File: config.mk
export PLATFORM = asap7
export DESIGN_NAME = universal_shift_reg
export DESIGN_NICKNAME = d
export VERILOG_FILES = /design/src/rtl/universal_shift_reg.sv
export SDC_FILE = /design/constraint.sdc
export NUM_CORES = 1
export LEC_CHECK = 0
export BUFFER_PORTS_ARGS = -buffer_cell BUFx2_ASAP7_75t_R
export CORE_MARGIN = 2
export CORE_UTILIZATION = 55
export CORNER = TC
export DETAILED_ROUTE_END_ITERATION = 7
export PLACE_DENSITY = 0.9
export SKIP_CTS_REPAIR_TIMING = 1
export SYNTH_ARGS = -nofsm -noshare
export SYNTH_HDL_FRONTEND = slang
export SYNTH_SLANG_ARGS = --single-unit
File: constraint.sdc
# times in ps, capacitances in fF
create_clock -name clk -period 476 [get_ports clk]
set_input_delay 0 -clock clk [delete_from_list [all_inputs] [get_ports clk]]
set_output_delay 0 -clock clk [all_outputs]
set_load 0.5 [all_outputs]
File: src/rtl/universal_shift_reg.sv
// WIDTH-bit storage/shift element: hold, load, logical/arithmetic/rotate shifts,
// clear and clock enable, with a saturating count of shifts since the last load.
module universal_shift_reg #(
    parameter int WIDTH = 8,
    parameter int CNT_W = 5
) (
    input  logic             clk,
    input  logic             reset,
    input  logic             en,
    input  logic [2:0]       op,
    input  logic [WIDTH-1:0] d,
    input  logic             si,
    output logic [WIDTH-1:0] q,
    output logic [WIDTH-1:0] q_bar,
    output logic             so,
    output logic             zero,
    output logic [CNT_W-1:0] cnt,
    output logic             cnt_full
);

    typedef enum logic [2:0] {
        OP_HOLD = 3'b000,
        OP_LOAD = 3'b001,
        OP_SHL  = 3'b010,
        OP_SHR  = 3'b011,
        OP_ROTL = 3'b100,
        OP_ROTR = 3'b101,
        OP_ASR  = 3'b110,
        OP_CLR  = 3'b111
    } op_e;

    localparam logic [CNT_W-1:0] CNT_MAX   = '1;
    localparam logic [CNT_W-1:0] WIDTH_CNT = CNT_W'(WIDTH);

    // Catch illegal parameter combinations at elaboration time.
    if (WIDTH < 2 || WIDTH > 32) begin : g_bad_width
        $error("universal_shift_reg: WIDTH must be in 2..32");
    end
    if ((64'd1 << CNT_W) <= 64'(WIDTH)) begin : g_bad_cnt_w
        $error("universal_shift_reg: 2**CNT_W must exceed WIDTH");
    end

    op_e              op_sel;
    logic [WIDTH-1:0] q_reg, q_next;
    logic             so_reg, so_next;
    logic [CNT_W-1:0] cnt_reg, cnt_next;
    logic             is_shift;
    logic             cnt_clear;

    assign op_sel = op_e'(op);

    // NOTE: every always_comb output gets a default first so no path leaves it
    // unassigned, which would otherwise infer a latch.
    always_comb begin
        q_next    = q_reg;
        so_next   = so_reg;
        is_shift  = 1'b0;
        cnt_clear = 1'b0;
        unique case (op_sel)
            OP_HOLD: ;
            OP_LOAD: begin
                q_next    = d;
                so_next   = 1'b0;
                cnt_clear = 1'b1;
            end
            OP_SHL: begin
                q_next   = {q_reg[WIDTH-2:0], si};
                so_next  = q_reg[WIDTH-1];
                is_shift = 1'b1;
            end
            OP_SHR: begin
                q_next   = {si, q_reg[WIDTH-1:1]};
                so_next  = q_reg[0];
                is_shift = 1'b1;
            end
            OP_ROTL: begin
                q_next   = {q_reg[WIDTH-2:0], q_reg[WIDTH-1]};
                so_next  = q_reg[WIDTH-1];
                is_shift = 1'b1;
            end
            OP_ROTR: begin
                q_next   = {q_reg[0], q_reg[WIDTH-1:1]};
                so_next  = q_reg[0];
                is_shift = 1'b1;
            end
            OP_ASR: begin
                q_next   = {q_reg[WIDTH-1], q_reg[WIDTH-1:1]};
                so_next  = q_reg[0];
                is_shift = 1'b1;
            end
            OP_CLR: begin
                q_next    = '0;
                so_next   = 1'b0;
                cnt_clear = 1'b1;
            end
            default: ;
        endcase
    end

    // The counter sticks at its maximum rather than wrapping back to small values.
    always_comb begin
        cnt_next = cnt_reg;
        if (cnt_clear) begin
            cnt_next = '0;
        end else if (is_shift && cnt_reg != CNT_MAX) begin
            cnt_next = cnt_reg + 1'b1;
        end
    end

    // NOTE: sequential state uses non-blocking assignments so every register
    // samples the pre-edge values regardless of statement order.
    always_ff @(posedge clk) begin
        if (reset) begin
            q_reg   <= '0;
            so_reg  <= 1'b0;
            cnt_reg <= '0;
        end else if (en) begin
            q_reg   <= q_next;
            so_reg  <= so_next;
            cnt_reg <= cnt_next;
        end
    end

    assign q        = q_reg;
    assign q_bar    = ~q_reg;
    assign zero     = (q_reg == '0);
    assign so       = so_reg;
    assign cnt      = cnt_reg;
    assign cnt_full = (cnt_reg >= WIDTH_CNT);

endmodule

### Word level (Yosys, flattened, before mapping)

Cells that the tools add are included.

* register bits after elaboration: 14
* latch bits: 0
* bits in writable memories: 0
* ROM bits: 0
* input port bits: 15
* output and inout port bits: 24
* word-level logic and storage cells: 36
* memories kept: 0

* add/subtract/negate cells: 1
* $mul: 0
* divide/modulo/power cells: 0
* $lt $le $gt $ge: 1
* equal/unequal tests: 8
* shifts and indexed selects: 0
* muxes and demuxes: 6
* bitwise logic cells: 2
* reductions and logical operators: 14

Operators by type and width (number)
* 8-bit one-hot mux with 7 select lines: 1
* 3-bit equality test, second input constant: 4
* 5-bit 2-to-1 mux: 2
* 8-bit zero test: 1
* 8-bit inverter: 1
* 7-bit nonzero test: 1
* 3-bit by 2-bit equality test with 1-bit output, second input constant: 2
* 2-bit AND reduction: 3
* 6-bit nonzero test: 1
* 5-bit by 1-bit adder with 5-bit output, second input constant: 1
* 5-bit by 4-bit >= comparator with 1-bit output, second input constant: 1
* 5-bit != test, second input constant: 1
* 5-bit OR reduction: 1
* 2-bit OR reduction: 2
* 3-bit by 1-bit equality test with 1-bit output, second input constant: 1
* 1-bit one-hot mux with 3 select lines: 1
* 3-bit AND reduction: 1
* 3-bit nonzero test: 1
* 3-bit OR reduction: 1
* 1-bit 2-to-1 mux: 2
* 2-bit nonzero test: 1
* 1-bit logical AND: 1
* 1-bit inverter: 1

### Logic depth before layout (Yosys ltp)

Gate-level depths: netlist of run 1.

* depth after elaboration: 6
* gate-level depth with buffers: 7
* gate-level depth less buffers: 5

### Least setup slack after synthesis of run 1

No wires, ideal clock.

* path kind: register to register
* start: reg cnt_reg[1] (netlist: cnt[1])
* end: reg cnt_reg[2] (netlist: cnt[2])
* library setup time: 20.2 ps
* data arrival time: 225.1 ps
* required time: 455.8 ps
* setup slack: 230.8 ps
* cell stages (with the launch flop): 7
* path buffers: 1
* period minus slack after synthesis: 245.2 ps
* path through: DFFHQNx1 > BUFx6f > OR4x1 > OR3x1 > OAI21x1 > OR4x1 > AND3x2

* longest elaborated chain between the ends: 4
* elaborated cells between the ends (all ways): 7
* classes of those cells: add/sub (1); eq/ne (1); mux (2); reduce/logical (3)

RTL lines
* start, declared: RTL line 46 `logic [CNT_W-1:0] cnt_reg, cnt_next;`
* start signal, assigned: RTL line 120 `cnt_reg <= cnt_next;`
* branches (longest 4 deep; another with 5-bit by 1-bit adder with 5-bit output)

Parallel ways; which one is timed is not known. The select of a mux whose other input is x is not followed.
A chain may end at the register's enable or synchronous reset.

### Worst setup path in the final report of run 1

* start: reg cnt_reg[0] (netlist: cnt[0])
* end: reg cnt_reg[2] (netlist: cnt[2])

The elaborated chain is that of the path after synthesis.

==> results of run 1 <==
[final timing paths]
check | depth (start not counted) | endpoint | slack (ps) | start
worst min-delay path | 2 | q[7]$_SDFFE_PP0P_ | -1 | en
worst min register to register | 1 | so$_SDFFE_PP0P_ | 57 | so$_SDFFE_PP0P_
worst max-delay path | 5 | cnt[2]$_SDFFE_PP0P_ | 204 | cnt[0]$_SDFFE_PP0P_
worst max register to register | 5 | cnt[2]$_SDFFE_PP0P_ | 204 | cnt[0]$_SDFFE_PP0P_
[worst max-delay path, stage by stage, from the launching register on]
cell and delay [ps]:
DFFHQNx1 86, OR4x1 56, OR3x1 34, OAI21x1 31, OR4x1 27, AND3x2 27
[cell usage after synthesis]
| cell type | n | area, µm² |
|---|---|---|
| NOR2x2 | 1 | 0.146 |
| AND5x1 | 1 | 0.117 |
| DFFHQNx1 | 14 | 4.08 |
| BUFx3 | 1 | 0.0875 |
| BUFx8 | 1 | 0.175 |
| AO221x1 | 6 | 0.875 |
| OA222x2 | 1 | 0.175 |
| AO32x1 | 1 | 0.117 |
| AOI221x1 | 1 | 0.204 |
| OA21x2 | 16 | 1.63 |
| OA211x2 | 2 | 0.233 |
| AOI21x1 | 4 | 0.467 |
| OR2x6 | 1 | 0.175 |
| AND3x1 | 1 | 0.0875 |
| AO21x1 | 4 | 0.350 |
| OR4x1 | 4 | 0.408 |
| NOR2x1 | 4 | 0.350 |
| OR3x1 | 3 | 0.262 |
| AND3x2 | 2 | 0.204 |
| OAI21x1 | 5 | 0.583 |
| AOI211x1 | 1 | 0.175 |
| NAND2x1 | 4 | 0.350 |
| OA22x2 | 6 | 0.875 |
| XNOR2x1 | 1 | 0.175 |
| XOR2x2 | 1 | 0.160 |
| BUFx6f | 4 | 0.583 |
| INVx1 | 29 | 1.27 |
| BUFx12f | 1 | 0.262 |
| AND4x1 | 2 | 0.204 |
| BUFx2 | 2 | 0.146 |
| AND2x2 | 1 | 0.0875 |
| XNOR2x2 | 1 | 0.160 |
[metrics by stage]
step | area [µm²] | setup WS [ps] | utilization | instances | hold WS (ps)
after CTS | 18.1 | 205 | 0.718 | 195 | -17.6
after global placement | 17.7 | 211 | 0.704 | 191 | 31.4
after detailed placement | 17.7 | 202 | 0.704 | 191 | 32.2
final | 18.3 | 204 | 0.726 | 198 | -1.12
after floorplan | 15.2 | 231 | - | 126 | 14.6
after global routing | 18.3 | 198 | 0.726 | 198 | 0.0921
[cell type report]
| class | instances | area [µm²] | share of cell area |
|---|---|---|---|
| clock buffer | 4 | 0.335 | 0.0183 |
| multi-input combinational | 74 | 8.57 | 0.469 |
| sequential | 14 | 4.08 | 0.223 |
| tap | 36 | 1.05 | 0.0574 |
| inverter | 29 | 1.27 | 0.0693 |
| timing repair buffer | 41 | 2.99 | 0.163 |
[per-layer routing]
metal	global-route usage	vias to the layer above
M7	0	-
M6	0	0
M5	0.0184	0
M4	0.0196	21
M3	0.0953	93
M2	0.0962	626
M1	-	505
[where the power goes]
group,internal [mW],switching (mW)
clock,0.0103,0.0115
combinational,0.0152,0.0121
sequential,0.0374,0.00376
total,0.0629,0.0274
[cell families (layout without fill, tap and decap cells)]
group / Yosys count / count (layout) / synth area share
simple gates: 24 / 24 / 0.158
xor+xnor: 3 / 3 / 0.0327
flops: 14 / 14 / 0.269
buf+inv: 38 / 74 / 0.166
compound gates: 47 / 47 / 0.375
==> impl_metrics.toml, run 1 <==
[grt]
grt_pass1_wl_um = 542
gr-usage-all-layers = 0.0473
grt_start_max_net_pins = 20
grt_pass1_vias = 1102
grt_overflow = 0

[worst_setup_path]
arrival_ps = 305
criticalPathCategory = "reg2reg"
crit_required_ps = 509
worst_setup_path_start_kind = "flip-flop"
endpoint_kind = "flip-flop"
worstPathMaxFanout = 9

[drt]
dr_wl_m4_um = 41
num_vias = 1245
routed.top_layer = "M5"
drtPass1Iterations = 4
wl_m3_um = 172
ant_nets = 0
wl_per_cell_um = 1.76
via_per_inst = 6.29
drtIter0Drc = 57
drc = 0
m2_length_um = 118
wirelength_um = 348

[floorplanning]
die_w_um = 9.25
io_pins = 39
die_h_um = 9.25
start_util = 0.602
core.rowCount = 18
core_area_um2 = 25.2
die_area_um2 = 85.6

[timing]
rsz0062_at_grt = "false"
fin_setup_tns_ps = 0
fin_crit_sh = 0.571
hold_slack_ps = -1.12
period_minus_slack_ps = 272
skew_ps = 3.51
finalHoldViolCount = 1
finalSetupViolations = 0
maxSlewViolCount = 0
slew_headroom = 0.739
worstMarginPinSlew_ps = 83.6
fmax_ghz = 3.68

[synth]
syn_nets = 141
ys_seq_area_frac = 0.269
synth_warnings = 1
synth_cell_types = 32
synth_seq_cells = 14
synth_area_um2 = 15.2
syn_area_per_cell_um2 = 0.120
synth_cells = 126

[outcome]
status = "complete, but fails checks"
violations = "hold timing"

[cts]
cts_tree = "done"
insertion_delay_ps = 43
cts.sinks = 14
htreeDepth = 1
clk_pin_slew_ps = 28
clockBufferDepth = 2
cts-root-buf = "BUFx2"
cts_buffers = 3

[placed_design]
io_buffers = 38
gp_congestion = 0.505
dp_hpwl_um = 271

[min_path]
min_path_type = "in2reg"

[power_and_ir_drop]
power.density_nw_per_um2 = 4930
leakagePower_nw = 14.8
total_power_uw = 90.3
vdd_drop_max_mv = 2.42

[final_layout]
layout_common_cells = "BUFx2, INVx1, OA21x2, DFFHQNx1"
finalNetCount = 178
diodes = 0
syn2layout_area_growth_pct = 20.6
drive_gt1_frac = 0.475
num-fill-cells = 138
largest_register_ffs = 8
mostFrequentLayoutCell = "BUFx2"

[job]
maxCapViolations = 0
Note: power is estimated with default switching activity, not from simulation.
==> inputs of run 2 (changes only) <==
Settings changed: CORE_UTILIZATION 55 to 51, PLACE_DENSITY 0.9 to 0.84.
Clock period 476 ps to 280 ps, I/O delays scaled along.
==> impl_metrics.toml, run 2 (same netlist as run 1, synthesis figures left out) <==
[cts]
htreeDepth = 1
cts-root-buf = "BUFx2"
clk_pin_slew_ps = 28
cts.sinks = 14
cts_tree = "done"
cts_buffers = 3
insertion_delay_ps = 43
clockBufferDepth = 2

[worst_setup_path]
cp_slowest_stage_delay_ps = 70
crit_family = "simple AND/OR/NAND/NOR gates"
worst_r2r_path_depth = 5
endpoint_kind = "flip-flop"
worstPathMaxFanout = 6
regToRegEndpoint = "cnt[2]$_SDFFE_PP0P_"
arrival_ps = 284
crit_top_cell = "OR4x1"
worst_setup_path_start_kind = "flip-flop"
rr_startpoint = "cnt[3]$_SDFFE_PP0P_"
r2r_slack_ps = 31
slowest_stage = "DFFHQNx1"
crit_required_ps = 315
path_buf_inv = 0
criticalPathCategory = "reg2reg"
cp_cell_sequence = "OR4x1 -> OR3x1 -> OAI21x1 -> OR4x1 -> AND3x2"

[outcome]
status = "completed"

[drt]
num_vias = 1282
wl_per_cell_um = 1.69
m2_length_um = 131
drtIter0Drc = 44
wl_m3_um = 147
wirelength_um = 344
drc = 0
via_per_inst = 6.32
drtPass1Iterations = 2
ant_nets = 0
dr_wl_m4_um = 35

[timing]
slew_headroom = 0.751
worstMarginPinSlew_ps = 79.7
period_minus_slack_ps = 249
skew_ps = 2.86
fmax_ghz = 4.01
finalSetupViolations = 0
fin_crit_sh = 0.890
finalHoldViolCount = 0
maxSlewViolCount = 0
fin_setup_tns_ps = 0
setup_ws_ps = 30.9
rsz0062_at_grt = "false"

[floorplanning]
die_h_um = 9.46
core_area_um2 = 27.7
start_util = 0.548
die_area_um2 = 89.4
core.rowCount = 19
die_w_um = 9.46
io_pins = 39

[job]
maxCapViolations = 0

[final_layout]
instances_no_fill = 203
largest_register_ffs = 8
finalNetCount = 181
layout_common_cells = "BUFx2, INVx1, OA21x2, DFFHQNx1"
mostFrequentLayoutCell = "BUFx2"
syn2layout_area_growth_pct = 22.6
fin_area_um2 = 18.6
diodes = 0
drive_gt1_frac = 0.485

[power_and_ir_drop]
power.density_nw_per_um2 = 8360
total_power_uw = 155
vdd_drop_max_mv = 4.96
leakagePower_nw = 15.2

[placed_design]
dp_hpwl_um = 266
place_area_um2 = 18.0
pre_cts_slack_ps = 30.4
io_buffers = 38
dp.cells = 195
gp_congestion = 0.501

[min_path]
hold-path-endpoint = "q[7]$_SDFFE_PP0P_"
hp-start = "reset"
min_path_type = "in2reg"
min_path_cells = 3

[grt]
grt_pass1_vias = 1154
gr-usage-all-layers = 0.0464
grt_pass1_wl_um = 543
grt_start_max_net_pins = 20
grt_overflow = 0
-- run 2: power by group --
part | leakage, nW | switching, mW | total [mW] | internal (mW)
clock | 0.341 | 0.0206 | 0.0381 | 0.0175
combinational | 11.7 | 0.0222 | 0.0489 | 0.0267
sequential | 3.14 | 0.00484 | 0.0684 | 0.0636
total | 15.2 | 0.0476 | 0.155 | 0.108
-- run 2: per-stage QoR --
stage / utilization / hold slack, ps
4_1_cts: 0.661 / -18.5
3_5_place_dp: 0.649 / 32.1
2_1_floorplan: - / 14.6
5_1_grt: 0.672 / 0.843
3_3_place_gp: 0.649 / 31.7
6_report: 0.672 / 1.41
-- run 2: area by class of cell --
cell class                 count  area (µm²)
timing repair buffer          44        3.24
inverter                      29        1.27
tap                           38        1.11
clock buffer                   4       0.335
multi-input combinational     74        8.57
sequential                    14        4.08
fill                         145        9.10
-- run 2: worst max-delay path by stage --
stage,from,to,depth (start not counted)
final,cnt[3]$_SDFFE_PP0P_,cnt[2]$_SDFFE_PP0P_,5
after global routing,cnt[3]$_SDFFE_PP0P_,cnt[2]$_SDFFE_PP0P_,5
after CTS,cnt[3]$_SDFFE_PP0P_,cnt[2]$_SDFFE_PP0P_,5
after detailed placement,cnt[3]$_SDFFE_PP0P_,cnt[2]$_SDFFE_PP0P_,5
after global placement,cnt[3]$_SDFFE_PP0P_,cnt[2]$_SDFFE_PP0P_,5
after floorplan,cnt[1]$_SDFFE_PP0P_,cnt[2]$_SDFFE_PP0P_,6
-- run 2: worst min-delay path, delay by kind of cell --
| family | cells | cell delay [ps] |
|---|---|---|
| AOI/OAI and AO/OA | 1 | 17 |
| buffers and inverters | 2 | 42 |
-- run 2: per-layer routing --
metal,GRT usage,share of wire,vias to the layer above
M1,-,-,512
M2,0.0956,0.38,654
M3,0.0865,0.43,89
M4,0.0173,0.10,27
M5,0.0277,0.084,0
M6,0,0,0
M7,0,0,-
